`src/rtl/sdram_arbiter.sv`:
```
// Two-requester front end for the SDRAM controller command port: video bursts
// have priority, host single-word access is protected by a streak limit.
module sdram_arbiter #(
    parameter int ADDR_WIDTH       = 22,
    parameter int DATA_WIDTH       = 16,
    parameter int BURST_LEN        = 8,
    parameter int MAX_VIDEO_STREAK = 4
) (
    input  logic                  clk_mem,
    input  logic                  reset,
    input  logic                  video_req,
    input  logic [ADDR_WIDTH-1:0] video_addr,
    output logic                  video_ack,
    output logic [DATA_WIDTH-1:0] video_rdata,
    output logic                  video_rvalid,
    input  logic                  host_req,
    input  logic                  host_we,
    input  logic [ADDR_WIDTH-1:0] host_addr,
    input  logic [DATA_WIDTH-1:0] host_wdata,
    output logic                  host_ack,
    output logic [DATA_WIDTH-1:0] host_rdata,
    output logic                  host_rvalid,
    output logic                  mem_cmd_valid,
    input  logic                  mem_cmd_ready,
    output logic                  mem_cmd_we,
    output logic [ADDR_WIDTH-1:0] mem_cmd_addr,
    output logic [8:0]            mem_cmd_len,
    output logic [DATA_WIDTH-1:0] mem_wdata,
    input  logic [DATA_WIDTH-1:0] mem_rdata,
    input  logic                  mem_rvalid,
    output logic                  protocol_err
);

    // state | meaning
    // IDLE  | arbitrate; requests are only sampled here
    // CMD   | captured command presented until the controller takes it
    // DATA  | forwarding read beats to the owner until the count expires
    typedef enum logic [1:0] {IDLE, CMD, DATA} state_t;

    localparam logic [8:0] BURST_LEN_W = 9'(BURST_LEN);
    localparam logic [3:0] STREAK_MAX  = 4'(MAX_VIDEO_STREAK);

    state_t     state, state_nxt;
    logic       owner_host;
    logic [8:0] beats;
    logic [3:0] streak;
    logic       host_win, video_win, accept, beat_in, last_beat;

    always_comb begin
        host_win  = host_req && (!video_req || streak == STREAK_MAX);
        video_win = video_req && !host_win;
        accept    = (state == CMD) && mem_cmd_ready;
        beat_in   = (state == DATA) && mem_rvalid;
        last_beat = beat_in && (beats == 9'd1);
    end

    always_comb begin
        state_nxt = state;
        case (state)
            IDLE: if (host_win || video_win) state_nxt = CMD;
            CMD:  if (accept) state_nxt = mem_cmd_we ? IDLE : DATA;
            DATA: if (last_beat) state_nxt = IDLE;
            default: state_nxt = IDLE;
        endcase
    end

    always_ff @(posedge clk_mem or posedge reset) begin
        if (reset) state <= IDLE;
        else       state <= state_nxt;
    end

    assign mem_cmd_valid = (state == CMD);
    assign video_ack     = accept && !owner_host;
    assign host_ack      = accept && owner_host;

    // Command capture and streak tracking happen only while arbitrating.
    always_ff @(posedge clk_mem or posedge reset) begin
        if (reset) begin
            owner_host   <= 1'b0;
            mem_cmd_we   <= 1'b0;
            mem_cmd_addr <= '0;
            mem_cmd_len  <= '0;
            mem_wdata    <= '0;
            streak       <= '0;
        end else if (state == IDLE) begin
            if (host_win) begin
                owner_host   <= 1'b1;
                mem_cmd_we   <= host_we;
                mem_cmd_addr <= host_addr;
                mem_cmd_len  <= 9'd1;
                mem_wdata    <= host_wdata;
            end else if (video_win) begin
                owner_host   <= 1'b0;
                mem_cmd_we   <= 1'b0;
                mem_cmd_addr <= video_addr;
                mem_cmd_len  <= BURST_LEN_W;
            end
            if (!host_req || host_win)
                streak <= '0;
            else if (video_win && streak != STREAK_MAX)
                streak <= streak + 4'd1;
        end
    end

    // Read return path: one register stage, steered by the captured owner.
    always_ff @(posedge clk_mem or posedge reset) begin
        if (reset) begin
            beats        <= '0;
            video_rvalid <= 1'b0;
            video_rdata  <= '0;
            host_rvalid  <= 1'b0;
            host_rdata   <= '0;
            protocol_err <= 1'b0;
        end else begin
            if (accept)
                beats <= mem_cmd_len;
            else if (beat_in)
                beats <= beats - 9'd1;
            video_rvalid <= beat_in && !owner_host;
            host_rvalid  <= beat_in && owner_host;
            if (beat_in && !owner_host) video_rdata <= mem_rdata;
            if (beat_in && owner_host)  host_rdata  <= mem_rdata;
            if (mem_rvalid && state != DATA)
                protocol_err <= 1'b1;
        end
    end

endmodule

```
`config.mk`:
```
export PLATFORM = asap7
export DESIGN_NAME = sdram_arbiter
export DESIGN_NICKNAME = d
export VERILOG_FILES = /design/src/rtl/sdram_arbiter.sv
export SDC_FILE = /design/constraint.sdc
export NUM_CORES = 1
export LEC_CHECK = 0
export BUFFER_PORTS_ARGS = -buffer_cell BUFx2_ASAP7_75t_R
export CORE_MARGIN = 3
export CORE_UTILIZATION = 40
export CORNER = WC
export CTS_BUF_LIST = BUFx4_ASAP7_75t_R BUFx8_ASAP7_75t_R BUFx16f_ASAP7_75t_R
export CTS_CLUSTER_DIAMETER = 25
export CTS_CLUSTER_SIZE = 40
export DETAILED_ROUTE_END_ITERATION = 6
export PLACE_DENSITY_LB_ADDON = 0.25
export SLEW_MARGIN = 10
export SYNTH_ARGS = -nofsm -noshare
export SYNTH_HDL_FRONTEND = slang
export SYNTH_SLANG_ARGS = --single-unit
export TNS_END_PERCENT = 20
```
`constraint.sdc`:
```
# times in ps, capacitances in fF
create_clock -name clk_mem -period 490 [get_ports clk_mem]
set_clock_uncertainty 5 [all_clocks]
set_input_delay 98 -clock clk_mem [delete_from_list [all_inputs] [get_ports clk_mem]]
set_output_delay 98 -clock clk_mem [all_outputs]
set_load 2 [all_outputs]
```
# After elaboration in Yosys (flattened, before gate mapping)
# Cells that the tools add are included.
# W data, S select, Z words.
[word_totals] inputBits=83 regBits=99 ram_bits=0 romBits=0 latchBits=0 n_memories=0 elab_cells=66 output_inout_bits=86
[op_classes] n_bitwise=0 mux=16 n_div=0 reduce_logical=26 add_sub_neg=2 shifts=0 magnitude_cmp=0 n_eq_ne=9 mul=0
[ops] cell="$mux W22" count=2
[ops] cell="$mux W9" count=4
[ops] cell="$logic_and A1 B1 Y1" count=11
[ops] cell="$eq A9 B1 Y1 const B" count=1
[ops] cell="$sub A9 B1 Y9 const B" count=1
[ops] cell="$mux W2" count=4
[ops] cell="$mux W4" count=2
[ops] cell="$ne A2 B2 Y1 const B" count=3
[ops] cell="$pmux W2 S3" count=1
[ops] cell="$reduce_and A2 Y1" count=3
[ops] cell="$reduce_bool A2 Y1" count=3
[ops] cell="$add A4 B1 Y4 const B" count=1
[ops] cell="$eq A4 B3 Y1 const B" count=1
[ops] cell="$logic_not A1 Y1" count=4
[ops] cell="$ne A4 B3 Y1 const B" count=1
[ops] cell="$logic_or A1 B1 Y1" count=3
[ops] cell="$mux W1" count=3
[ops] cell="$reduce_and A3 Y1" count=1
[ops] cell="$eq A2 B1 Y1 const B" count=1
[ops] cell="$eq A2 B2 Y1 const B" count=1
[ops] cell="$logic_not A2 Y1" count=1
[ops] cell="$ne A2 B1 Y1 const B" count=1

# Depth between registers and ports, before layout
# Gate-level depths: netlist of the first run.
[logic_depth] ltp_word=8 depth_mapped=6 mapped_depth_nobuf=4

# Worst setup path before layout of the first run
# Ideal clock, no wire load.
[synth_timing] path_kind="register to output" from="register state[0]" to="output host_ack" stages_incl_launch_ff=6 slack_ps=116.6 path_buffers=2 t_arrival_ps=270.4 t_required_ps=387.0 cell_sequence="DFFASRHQNx1 BUFx6f INVx1 AND3x1 BUFx2 AND2x2"
[synth_via] elab_chain_cells=3
[synth_lines] item="start: declaration" line_no="43" source="state_t state, state_nxt;"
[synth_lines] item="start signal: assignment" line_no="69" source="else state <= state_nxt;"
[synth_lines] item="$eq A2 B1 Y1" line_no="52" source="accept = (state == CMD) && mem_cmd_ready;"
[synth_lines] item="$logic_and A1 B1 Y1" line_no="52"
[synth_lines] item="$logic_and A1 B1 Y1" line_no="74" source="assign host_ack = accept && owner_host;"
[synth_lines] item="end: declaration" line_no="20" source="output logic host_ack,"
# No other way between the ends.

# Worst setup path in the final report of the first run
[layout_timing] from="register state[1]" to="output video_ack"
[layout_via] elab_chain_cells=3
[layout_lines] item="$eq A2 B1 Y1" line_no="52"
[layout_lines] item="$logic_and A1 B1 Y1" line_no="52"
[layout_lines] item="$logic_and A1 B1 Y1" line_no="73" source="assign video_ack = accept && !owner_host;"
[layout_lines] item="end: declaration" line_no="13" source="output logic video_ack,"
# No other way between the ends.

==> results of run 1 <==
power by group through the flow:
| stage | combinational [mW] | sequential, mW | clock (mW) |
|---|---|---|---|
| 2_1_floorplan | 0.305 | 0.317 | 0 |
| 3_3_place_gp | 0.415 | 0.320 | 0 |
| 3_5_place_dp | 0.420 | 0.321 | 0 |
| 4_1_cts | 0.426 | 0.316 | 0.0962 |
| 5_1_grt | 0.442 | 0.320 | 0.102 |
| 6_report | 0.416 | 0.316 | 0.0942 |
cells by family after synthesis:
kind of cell	after synthesis
and+or+nand+nor	103
buffers and inverters	130
xor gates and xnor gates	3
other	2
AOI/OAI and AO/OA	135
DFF	91
registers in the layout, indices dropped and copies added (netlist names):
signal,cells
beats,9
host_rdata,16
host_rvalid,1
mem_cmd_addr,22
mem_cmd_len,2
mem_cmd_we,1
mem_wdata,16
protocol_err,1
state,2
streak,4
video_rdata,16
video_rvalid,1
final timing paths:
kind                                from        endpoint  cells after the start
min reg2reg                 protocol_err    protocol_err                      1
max reg2reg                     state[0]    mem_wdata[6]                      6
max                             state[1]       video_ack                      4
max in group asynchronous          reset    mem_wdata[9]                      3
min                        host_wdata[3]    mem_wdata[3]                      2
min in group asynchronous          reset  host_rdata[13]                      2
final cells by class:
class | instances | share of cell area [%]
Clock inverter | 7 | 0.756
Inverter | 91 | 4.81
Tie cell | 98 | 5.05
Timing Repair Buffer | 176 | 15.3
Clock buffer | 9 | 1.08
Tap cell | 92 | 3.16
Sequential cell | 91 | 40.6
Multi-Input combinational cell | 241 | 29.2
per-layer routing:
metal  up-vias  GRT usage, %  wire, um
M1        1912             -         -
M2        2775          11.4       620
M3         358          11.8       844
M4         139          2.66       184
M5           4          5.55       259
M6           0             0         0
M7           -             0         0
cell usage in the layout (no fill, tap or decap), types with 19 or more instances in the layout:
cell type / synthesis / routed
INVx1_ASAP7_75t_R: 89 / 88
AND3x1_ASAP7_75t_R: 29 / 28
OR2x2_ASAP7_75t_R: 32 / 32
DFFASRHQNx1_ASAP7_75t_R: 91 / 91
OA21x2_ASAP7_75t_R: 52 / 52
TIEHIx1_ASAP7_75t_R: 1 / 91
OA211x2_ASAP7_75t_R: 19 / 19
AO221x1_ASAP7_75t_R: 20 / 20
BUFx2_ASAP7_75t_R: 27 / 169
AO21x1_ASAP7_75t_R: 30 / 30
what timing repair did:
action	CTS	global route
gates resized for setup	3	3
setup buffers	2	0
endpoints found under the setup margin	2	2
==> flow_results.xml, run 1 <==
<?xml version="1.0" encoding="UTF-8"?>
<metrics>
  <group name="setup_path">
    <metric name="cp_top_family" unit="">flip-flops</metric>
    <metric name="worstPathBufferInverterCount" unit="">2</metric>
    <metric name="crit_start_category" unit="">flop</metric>
    <metric name="critPathSlowestCell" unit="">DFFASRHQNx1_ASAP7_75t_R</metric>
    <metric name="critical_path_required" unit="ps">387</metric>
    <metric name="crit_fanout" unit="">10</metric>
    <metric name="criticalPathCategory" unit="">reg2out</metric>
    <metric name="crit_path_cell_trace" unit="">BUFx4f -&gt; AND3x2 -&gt; AND2x2 -&gt; BUFx2</metric>
    <metric name="critical_path_arrival" unit="ps">365</metric>
    <metric name="rrSetupSlack" unit="ps">51</metric>
    <metric name="crit_path_max_incr_delay" unit="ps">103</metric>
    <metric name="critPathCaptureType" unit="">output pin</metric>
  </group>
  <group name="die">
    <metric name="initial_utilization" unit="%">41.8</metric>
    <metric name="ioPinCount" unit="">169</metric>
    <metric name="chipHeight" unit="um">18.9</metric>
    <metric name="chipWidth" unit="um">18.9</metric>
    <metric name="design.die.area" unit="um2">358</metric>
    <metric name="number_of_placement_rows" unit="">46</metric>
    <metric name="coreArea" unit="um2">160</metric>
  </group>
  <group name="logic_synthesis">
    <metric name="synth_flop_cell" unit="">DFFASRHQNx1_ASAP7_75t_R</metric>
    <metric name="netlist_area" unit="um2">66.7</metric>
    <metric name="synth.yosys.warnings" unit="">1</metric>
    <metric name="synth_register_bits" unit="">91</metric>
    <metric name="yosys.area_share.simple" unit="%">14.0</metric>
    <metric name="syn_area_per_cell" unit="um2">0.144</metric>
    <metric name="post_synth_main_area_contributors" unit="">DFFASRHQNx1_ASAP7_75t_R 52%, OA21x2_ASAP7_75t_R 8.0%, INVx1_ASAP7_75t_R 5.8%, AO221x1_ASAP7_75t_R 4.4%, OR2x2_ASAP7_75t_R 4.2%</metric>
    <metric name="largest_family_of_logic_cells_by_synthesized_area" unit="">compound AO/OA/AOI/OAI gates</metric>
    <metric name="netlist_instances" unit="">464</metric>
    <metric name="yosysTopAreaCellShare" unit="%">51.7</metric>
    <metric name="synth-xor-area-share" unit="%">0.721</metric>
    <metric name="largest_area_contributor_in_the_synthesized_netlist" unit="">DFFASRHQNx1_ASAP7_75t_R</metric>
    <metric name="post_synth_fa_ha_maj_area_fraction" unit="%">0</metric>
    <metric name="ys_top_cells_by_count" unit="">91 x DFFASRHQNx1_ASAP7_75t_R, 89 x INVx1_ASAP7_75t_R, 52 x OA21x2_ASAP7_75t_R, 32 x OR2x2_ASAP7_75t_R, 30 x AO21x1_ASAP7_75t_R</metric>
    <metric name="synth.most_common_cell" unit="">DFFASRHQNx1_ASAP7_75t_R</metric>
    <metric name="postSynth.asyncResetShare" unit="%">100</metric>
    <metric name="synth-compound-area-share" unit="%">22.4</metric>
    <metric name="yosysSeqAreaShare" unit="%">51.7</metric>
    <metric name="netlist-cell-type-count" unit="">33</metric>
  </group>
  <group name="min_path">
    <metric name="hold_class" unit="">in2reg</metric>
  </group>
  <group name="routing">
    <metric name="detail_route.wirelength" unit="mm">1.91</metric>
    <metric name="vias_per_cell" unit="">6.44</metric>
    <metric name="wl_per_cell" unit="um">2.37</metric>
    <metric name="first_pass_iters" unit="">4</metric>
    <metric name="detail_route.drc_violations" unit="">0</metric>
    <metric name="number_of_drc_violations_after_detailed_routing_iteration_0" unit="">112</metric>
    <metric name="via_count" unit="">5188</metric>
    <metric name="ant_nets" unit="">0</metric>
  </group>
  <group name="final_layout">
    <metric name="area_growth" unit="%">27.3</metric>
    <metric name="fin_util" unit="%">53.2</metric>
    <metric name="sequential_cell_area" unit="um2">34.5</metric>
    <metric name="post_route_cells_drive_above_1_share" unit="%">45.6</metric>
    <metric name="layout_filler_cell_count" unit="">877</metric>
    <metric name="finish.cell_count_without_fillers" unit="">805</metric>
    <metric name="multi_input_comb_area" unit="um2">24.8</metric>
    <metric name="final_nets" unit="">791</metric>
    <metric name="antenna-diode-count" unit="">0</metric>
    <metric name="stdcell_area" unit="um2">84.9</metric>
  </group>
  <group name="placed_design">
    <metric name="dpl_cell_area" unit="um2">83.2</metric>
    <metric name="dpl.hpwl" unit="mm">1.55</metric>
    <metric name="number_of_input_and_output_port_buffers_inserted" unit="">161</metric>
    <metric name="pre_cts_slack" unit="ps">29.2</metric>
    <metric name="placedCellCount" unit="">788</metric>
    <metric name="gp_congestion" unit="">0.554</metric>
  </group>
  <group name="run">
    <metric name="max-cap-violations" unit="">0</metric>
  </group>
  <group name="pwr">
    <metric name="post_layout_power" unit="mW">0.826</metric>
    <metric name="power.combinational.fraction" unit="%">50.4</metric>
    <metric name="netSwitchingFraction" unit="%">36.9</metric>
    <metric name="max-vdd-ir-drop" unit="uV">2520</metric>
    <metric name="power.switching" unit="mW">0.305</metric>
    <metric name="seq_power_share" unit="%">38.2</metric>
    <metric name="p_clk_share" unit="%">11.4</metric>
    <metric name="pwr_density_cell" unit="mW/mm2">9730</metric>
    <metric name="leakagePower" unit="nW">798</metric>
    <metric name="internal_power" unit="mW">0.520</metric>
  </group>
  <group name="sta">
    <metric name="hold_ws" unit="ps">25.0</metric>
    <metric name="grt_setup_unrepaired" unit="">no</metric>
    <metric name="tightest_slew" unit="ps">181</metric>
    <metric name="timing.final.ws_setup" unit="ps">21.7</metric>
    <metric name="timing.max_slew.rel_slack" unit="%">43.6</metric>
    <metric name="drv_slew" unit="">0</metric>
    <metric name="setup_tns" unit="ps">0</metric>
    <metric name="hold_violations" unit="">0</metric>
    <metric name="max_clock_freq" unit="MHz">2140</metric>
    <metric name="finalWorstPathRequiredPeriod" unit="ps">468</metric>
    <metric name="finalSetupViolations" unit="">0</metric>
    <metric name="post-route-period-util" unit="%">95.6</metric>
  </group>
  <group name="clock_network">
    <metric name="cts-root-to-sink-buffers" unit="">2</metric>
    <metric name="cts-hold-fix-buffers" unit="">0</metric>
    <metric name="clock_latency" unit="ps">96</metric>
    <metric name="cts_tree" unit="">built</metric>
    <metric name="total_clock_buffers_created_by_cts" unit="">9</metric>
    <metric name="clock_input_transition_at_the_sequential_cells_of_the_worst_setup_and_hold_paths" unit="ps">42</metric>
    <metric name="cts_h_tree_depth" unit="">3</metric>
    <metric name="clockRootBuffer" unit="">BUFx4_ASAP7_75t_R</metric>
    <metric name="clock_sink_count" unit="">91</metric>
  </group>
  <group name="grt">
    <metric name="grt_start_max_net_pins" unit="">50</metric>
    <metric name="grt_first_pass_wirelength" unit="mm">2.83</metric>
    <metric name="groute.usage.overall" unit="%">6.33</metric>
    <metric name="grt_pass1_vias" unit="">4947</metric>
    <metric name="grt.overflow.total" unit="">0</metric>
  </group>
  <group name="outcome">
    <metric name="outcome" unit="">finished, final reports clean</metric>
  </group>
</metrics>
No activity file was read; power rests on OpenSTA's default activity.
==> run 2: changes to the inputs <==
--- a/config.mk
+++ b/config.mk
@@ -15,3 +15,3 @@
 export DETAILED_ROUTE_END_ITERATION = 6
-export PLACE_DENSITY_LB_ADDON = 0.25
+export PLACE_DENSITY = 0.69
 export SLEW_MARGIN = 10
--- a/constraint.sdc
+++ b/constraint.sdc
@@ -5,2 +5,2 @@
 set_output_delay 98 -clock clk_mem [all_outputs]
-set_load 2 [all_outputs]
+set_load 10 [all_outputs]
==> run 2 against run 1 <==
Compared with the run above: design area up 0.40%; largest power group unchanged; clock-buffer cell count up 1; critical path type unchanged; worst setup slack worse by 6.6 ps.
==> flow_results.xml, run 2 (synthesis results as in run 1) <==
<?xml version="1.0" encoding="UTF-8"?>
<metrics>
  <group name="outcome">
    <metric name="outcome" unit="">finished, final reports clean</metric>
  </group>
  <group name="pwr">
    <metric name="netSwitchingFraction" unit="%">50.2</metric>
    <metric name="post_layout_power" unit="mW">1.07</metric>
    <metric name="p_clk_share" unit="%">9.5</metric>
    <metric name="internal_power" unit="mW">0.530</metric>
    <metric name="leakagePower" unit="nW">807</metric>
    <metric name="power.switching" unit="mW">0.535</metric>
    <metric name="power.combinational.fraction" unit="%">60.9</metric>
    <metric name="max-vdd-ir-drop" unit="uV">2830</metric>
    <metric name="pwr_density_cell" unit="mW/mm2">12500</metric>
    <metric name="seq_power_share" unit="%">29.6</metric>
  </group>
  <group name="routing">
    <metric name="detail_route.wirelength" unit="mm">1.97</metric>
    <metric name="via_count" unit="">5219</metric>
    <metric name="first_pass_iters" unit="">4</metric>
    <metric name="detail_route.drc_violations" unit="">0</metric>
    <metric name="number_of_drc_violations_after_detailed_routing_iteration_0" unit="">121</metric>
    <metric name="wl_per_cell" unit="um">2.44</metric>
    <metric name="vias_per_cell" unit="">6.48</metric>
    <metric name="ant_nets" unit="">0</metric>
  </group>
  <group name="sta">
    <metric name="timing.final.ws_setup" unit="ps">15.1</metric>
    <metric name="drv_slew" unit="">0</metric>
    <metric name="tightest_slew" unit="ps">201</metric>
    <metric name="grt_setup_unrepaired" unit="">no</metric>
    <metric name="finalWorstPathRequiredPeriod" unit="ps">475</metric>
    <metric name="hold_ws" unit="ps">24.3</metric>
    <metric name="hold_violations" unit="">0</metric>
    <metric name="finalSetupViolations" unit="">0</metric>
    <metric name="timing.max_slew.rel_slack" unit="%">37.1</metric>
    <metric name="post-route-period-util" unit="%">96.9</metric>
    <metric name="max_clock_freq" unit="MHz">2110</metric>
    <metric name="setup_tns" unit="ps">0</metric>
  </group>
  <group name="setup_path">
    <metric name="rrSetupSlack" unit="ps">40</metric>
    <metric name="critPathCaptureType" unit="">output pin</metric>
    <metric name="critical_path_required" unit="ps">387</metric>
    <metric name="crit_fanout" unit="">7</metric>
    <metric name="critical_path_arrival" unit="ps">372</metric>
    <metric name="crit_start_category" unit="">flop</metric>
    <metric name="criticalPathCategory" unit="">reg2out</metric>
  </group>
  <group name="placed_design">
    <metric name="gp_congestion" unit="">0.554</metric>
    <metric name="dpl_cell_area" unit="um2">83.3</metric>
    <metric name="dpl.hpwl" unit="mm">1.58</metric>
    <metric name="number_of_input_and_output_port_buffers_inserted" unit="">161</metric>
    <metric name="pre_cts_slack" unit="ps">58.7</metric>
  </group>
  <group name="die">
    <metric name="number_of_placement_rows" unit="">46</metric>
    <metric name="chipHeight" unit="um">18.9</metric>
    <metric name="coreArea" unit="um2">160</metric>
    <metric name="initial_utilization" unit="%">41.8</metric>
    <metric name="design.die.area" unit="um2">358</metric>
    <metric name="ioPinCount" unit="">169</metric>
    <metric name="chipWidth" unit="um">18.9</metric>
  </group>
  <group name="final_layout">
    <metric name="number_of_flip_flops_in_the_largest_register" unit="">22</metric>
    <metric name="stdcell_area" unit="um2">85.2</metric>
    <metric name="antenna-diode-count" unit="">0</metric>
    <metric name="layout.cells.most_common" unit="">BUFx2_ASAP7_75t_R</metric>
    <metric name="biggest_register" unit="">mem_cmd_addr</metric>
    <metric name="layout_filler_cell_count" unit="">873</metric>
    <metric name="final_nets" unit="">792</metric>
    <metric name="layout.cells.most_common_list" unit="">170 x BUFx2_ASAP7_75t_R, 91 x DFFASRHQNx1_ASAP7_75t_R, 91 x TIEHIx1_ASAP7_75t_R</metric>
    <metric name="area_growth" unit="%">27.8</metric>
    <metric name="post_route_cells_drive_above_1_share" unit="%">45.5</metric>
  </group>
  <group name="clock_network">
    <metric name="total_clock_buffers_created_by_cts" unit="">9</metric>
    <metric name="clock_input_transition_at_the_sequential_cells_of_the_worst_setup_and_hold_paths" unit="ps">44</metric>
    <metric name="cts_h_tree_depth" unit="">3</metric>
    <metric name="cts_tree" unit="">built</metric>
    <metric name="clock_sink_count" unit="">91</metric>
    <metric name="clock_latency" unit="ps">96</metric>
    <metric name="clockRootBuffer" unit="">BUFx4_ASAP7_75t_R</metric>
    <metric name="cts-root-to-sink-buffers" unit="">2</metric>
  </group>
  <group name="grt">
    <metric name="global_route.peak_usage_layer" unit="">M3</metric>
    <metric name="grt.overflow.total" unit="">0</metric>
    <metric name="use_m2" unit="%">11.3</metric>
    <metric name="grt_first_pass_wirelength" unit="mm">2.88</metric>
    <metric name="grt_pass1_vias" unit="">5038</metric>
    <metric name="grt_start_max_net_pins" unit="">47</metric>
    <metric name="groute.usage.overall" unit="%">6.47</metric>
    <metric name="global_route_track_usage_on_m3" unit="%">12.4</metric>
    <metric name="gr_layer_usage_m4" unit="%">2.52</metric>
  </group>
  <group name="run">
    <metric name="max-cap-violations" unit="">0</metric>
  </group>
  <group name="min_path">
    <metric name="hold_class" unit="">in2reg</metric>
  </group>
</metrics>
## run 2: cell count changes in the layout (fill, tap and decap cells not counted), sizes merged
cell,delta
BUF,+2
INV,-1
## run 2: metal layers
layer | vias up | part of all wire (%) | routed length, um
M1 | 1914 | - | -
M3 | 329 | 46 | 897
M6 | 0 | 0 | 0
M5 | 2 | 14 | 281
M4 | 150 | 9.6 | 190
M2 | 2824 | 30 | 599
M7 | - | 0 | 0
## run 2: area by class of cell
cell class	count	area, um2	share of cell area [%]
clock inverter	6	0.598	0.701
inverter	91	4.08	4.79
tap	92	2.68	3.15
multi-input combinational	241	24.8	29.0
tie	98	4.29	5.03
timing repair buffer	177	13.2	15.5
clock buffer	10	1.09	1.28
sequential	91	34.5	40.5
## run 2: power by group through the flow
| stage | registers (mW) | logic [mW] | clock network, mW |
|---|---|---|---|
| 2_1_floorplan | 0.317 | 0.535 | 0 |
| 3_3_place_gp | 0.323 | 0.644 | 0 |
| 3_5_place_dp | 0.324 | 0.649 | 0 |
| 4_1_cts | 0.316 | 0.655 | 0.102 |
| 5_1_grt | 0.320 | 0.673 | 0.108 |
| 6_report | 0.316 | 0.649 | 0.101 |
## run 2: final timing paths
check	startpoint	end	cells past startpoint
worst min-delay path	host_we	mem_cmd_we	2
worst min register to register	protocol_err	protocol_err	1
min in group asynchronous	reset	beats[2]	2
worst max register to register	state[1]	mem_cmd_addr[13]	4
worst max-delay path	state[1]	video_ack	4
max in group asynchronous	reset	mem_cmd_we	3
## run 2: worst max-delay path, cell delays in order (launching register included)
cell	delay, ps
DFFASRHQNx1_ASAP7_75t_R	102
BUFx6f_ASAP7_75t_R	38
AND3x1_ASAP7_75t_R	51
AND2x2_ASAP7_75t_R	41
BUFx4f_ASAP7_75t_R	41
## run 2: stage by stage
step           utilization, %  instances
2_1_floorplan               -        560
3_3_place_gp             52.2        788
3_5_place_dp             52.2        788
4_1_cts                  53.3        806
5_1_grt                  53.4        806
6_report                 53.4        806
## run 2: repair_timing
item                                    CTS  global route
endpoints found under the hold margin     0             0
endpoints found under the setup margin    2             2
setup buffers                             2             0
hold buffers                              0             0
resized for setup                         2             3
==> run 3: changes to the inputs <==
CTS_BUF_LIST = BUFx8_ASAP7_75t_R   (was BUFx4_ASAP7_75t_R BUFx8_ASAP7_75t_R BUFx16f_ASAP7_75t_R)
==> run 3 against run 2 <==
Compared with the run above: global-route usage barely moved; register-to-register slack improved by 5 ps; die area did not move; worst setup slack gained 5.8 ps.
==> flow_results.xml, run 3 (synthesis results as in run 1) <==
<?xml version="1.0" encoding="UTF-8"?>
<metrics>
  <group name="outcome">
    <metric name="outcome" unit="">finished, final reports clean</metric>
  </group>
  <group name="placed_design">
    <metric name="gp_congestion" unit="">0.554</metric>
    <metric name="dpl_cell_area" unit="um2">83.3</metric>
    <metric name="pre_cts_slack" unit="ps">58.7</metric>
    <metric name="number_of_input_and_output_port_buffers_inserted" unit="">161</metric>
    <metric name="dpl.hpwl" unit="mm">1.58</metric>
  </group>
  <group name="clock_network">
    <metric name="clockRootBuffer" unit="">BUFx8_ASAP7_75t_R</metric>
    <metric name="clock_latency" unit="ps">78</metric>
    <metric name="cts_tree" unit="">built</metric>
    <metric name="total_clock_buffers_created_by_cts" unit="">9</metric>
    <metric name="clock_input_transition_at_the_sequential_cells_of_the_worst_setup_and_hold_paths" unit="ps">27</metric>
    <metric name="postCtsSetupBuffers" unit="">2</metric>
    <metric name="cts-hold-fix-buffers" unit="">0</metric>
    <metric name="cts_h_tree_depth" unit="">3</metric>
    <metric name="clock_sink_count" unit="">91</metric>
    <metric name="cts-root-to-sink-buffers" unit="">2</metric>
    <metric name="post_cts_resize_count" unit="">0</metric>
  </group>
  <group name="die">
    <metric name="design.die.area" unit="um2">358</metric>
    <metric name="coreArea" unit="um2">160</metric>
    <metric name="initial_utilization" unit="%">41.8</metric>
    <metric name="chipHeight" unit="um">18.9</metric>
    <metric name="ioPinCount" unit="">169</metric>
    <metric name="number_of_placement_rows" unit="">46</metric>
    <metric name="chipWidth" unit="um">18.9</metric>
  </group>
  <group name="routing">
    <metric name="detail_route.drc_violations" unit="">0</metric>
    <metric name="first_pass_iters" unit="">4</metric>
    <metric name="wl_per_cell" unit="um">2.45</metric>
    <metric name="vias_per_cell" unit="">6.48</metric>
    <metric name="number_of_drc_violations_after_detailed_routing_iteration_0" unit="">149</metric>
    <metric name="via_count" unit="">5221</metric>
    <metric name="ant_nets" unit="">0</metric>
    <metric name="detail_route.wirelength" unit="mm">1.97</metric>
  </group>
  <group name="pwr">
    <metric name="max-vdd-ir-drop" unit="uV">2950</metric>
    <metric name="pwr_density_cell" unit="mW/mm2">12700</metric>
    <metric name="leakagePower" unit="nW">816</metric>
  </group>
  <group name="setup_path">
    <metric name="critical_path_required" unit="ps">387</metric>
    <metric name="crit_fanout" unit="">7</metric>
    <metric name="crit_start_category" unit="">flop</metric>
    <metric name="critical_path_arrival" unit="ps">366</metric>
    <metric name="timing.reg2reg.worst_path_depth" unit="">6</metric>
    <metric name="r2r-end" unit="">host_rdata[14]</metric>
    <metric name="criticalPathCategory" unit="">reg2out</metric>
    <metric name="critPathCaptureType" unit="">output pin</metric>
    <metric name="rrSetupSlack" unit="ps">45</metric>
    <metric name="worst_r2r_startpoint" unit="">state[0]</metric>
  </group>
  <group name="final_layout">
    <metric name="layout.cells.most_common" unit="">BUFx2_ASAP7_75t_R</metric>
    <metric name="number_of_flip_flops_in_the_largest_register" unit="">22</metric>
    <metric name="antenna-diode-count" unit="">0</metric>
    <metric name="post_route_cells_drive_above_1_share" unit="%">45.5</metric>
    <metric name="area_growth" unit="%">28.6</metric>
    <metric name="biggest_register" unit="">mem_cmd_addr</metric>
    <metric name="layout.cells.most_common_list" unit="">172 x BUFx2_ASAP7_75t_R, 91 x DFFASRHQNx1_ASAP7_75t_R, 91 x TIEHIx1_ASAP7_75t_R</metric>
    <metric name="stdcell_area" unit="um2">85.8</metric>
    <metric name="final_nets" unit="">792</metric>
    <metric name="layout_filler_cell_count" unit="">868</metric>
  </group>
  <group name="sta">
    <metric name="tightest_slew" unit="ps">200</metric>
    <metric name="setup_tns" unit="ps">0</metric>
    <metric name="post-route-period-util" unit="%">95.7</metric>
    <metric name="finalSetupViolations" unit="">0</metric>
    <metric name="max_clock_freq" unit="MHz">2130</metric>
    <metric name="grt_setup_unrepaired" unit="">no</metric>
    <metric name="hold_violations" unit="">0</metric>
    <metric name="finalWorstPathRequiredPeriod" unit="ps">469</metric>
    <metric name="timing.final.ws_setup" unit="ps">20.8</metric>
    <metric name="timing.max_slew.rel_slack" unit="%">37.6</metric>
    <metric name="drv_slew" unit="">0</metric>
  </group>
  <group name="grt">
    <metric name="grt_pass1_vias" unit="">5041</metric>
    <metric name="grt_first_pass_wirelength" unit="mm">2.90</metric>
    <metric name="grt.overflow.total" unit="">0</metric>
    <metric name="groute.usage.overall" unit="%">6.52</metric>
    <metric name="grt_start_max_net_pins" unit="">47</metric>
  </group>
  <group name="min_path">
    <metric name="hold_class" unit="">in2reg</metric>
    <metric name="min-delay-start" unit="">host_we</metric>
    <metric name="hold_end" unit="">mem_cmd_we</metric>
    <metric name="hold_depth" unit="">2</metric>
  </group>
  <group name="run">
    <metric name="max-cap-violations" unit="">0</metric>
  </group>
</metrics>
## run 3: per-layer routing
metal	global-route usage, %	routed length (um)	vias up
M5	5.96	282	2
M6	0	0	0
M2	11.4	590	2792
M1	-	-	1914
M3	12.4	900	366
M4	2.52	200	147
M7	0	0	-
## run 3: stage by stage
stage | instances | util [%] | hold slack (ps) | total power [mW]
floorplan | 560 | - | 72.6 | 0.852
global placement | 788 | 52.2 | 77.7 | 0.966
detailed placement | 788 | 52.2 | 76.2 | 0.973
CTS | 806 | 53.7 | 44.4 | 1.10
global route | 806 | 53.7 | 42.4 | 1.13
finish | 806 | 53.7 | 47.4 | 1.09
## run 3: worst max-delay path, cell delays in order (launching register included)
cell                     delay [ps]
DFFASRHQNx1_ASAP7_75t_R          97
BUFx6f_ASAP7_75t_R               38
AND3x1_ASAP7_75t_R               51
AND2x2_ASAP7_75t_R               41
BUFx2_ASAP7_75t_R                59
## run 3: how the worst max path moves through the flow
stage / slack [ps] / from / depth (start not counted) / to
final: 21 / state[1] / 4 / host_ack
after global routing: 9 / state[1] / 4 / host_ack
after CTS: 18 / state[1] / 4 / host_ack
after detailed placement: 59 / state[0] / 5 / video_rdata[5]
after global placement: 66 / state[0] / 5 / host_rdata[11]
after floorplan: 90 / state[0] / 5 / host_ack
## run 3: report_power, final
part,total [mW],internal [mW],switching [mW]
clock network,0.125,0.0603,0.0647
registers,0.317,0.284,0.0326
logic,0.648,0.209,0.439
total,1.09,0.553,0.536
## run 3: cell type report
| type | instances | area (um2) | area share, % |
|---|---|---|---|
| sequential | 91 | 34.5 | 40.2 |
| multi-input combinational | 241 | 24.8 | 28.9 |
| timing repair buffer | 177 | 13.1 | 15.3 |
| tie | 98 | 4.29 | 5.00 |
| inverter | 91 | 4.08 | 4.76 |
| tap | 92 | 2.68 | 3.13 |
| clock buffer | 10 | 1.75 | 2.04 |
| clock inverter | 6 | 0.598 | 0.697 |
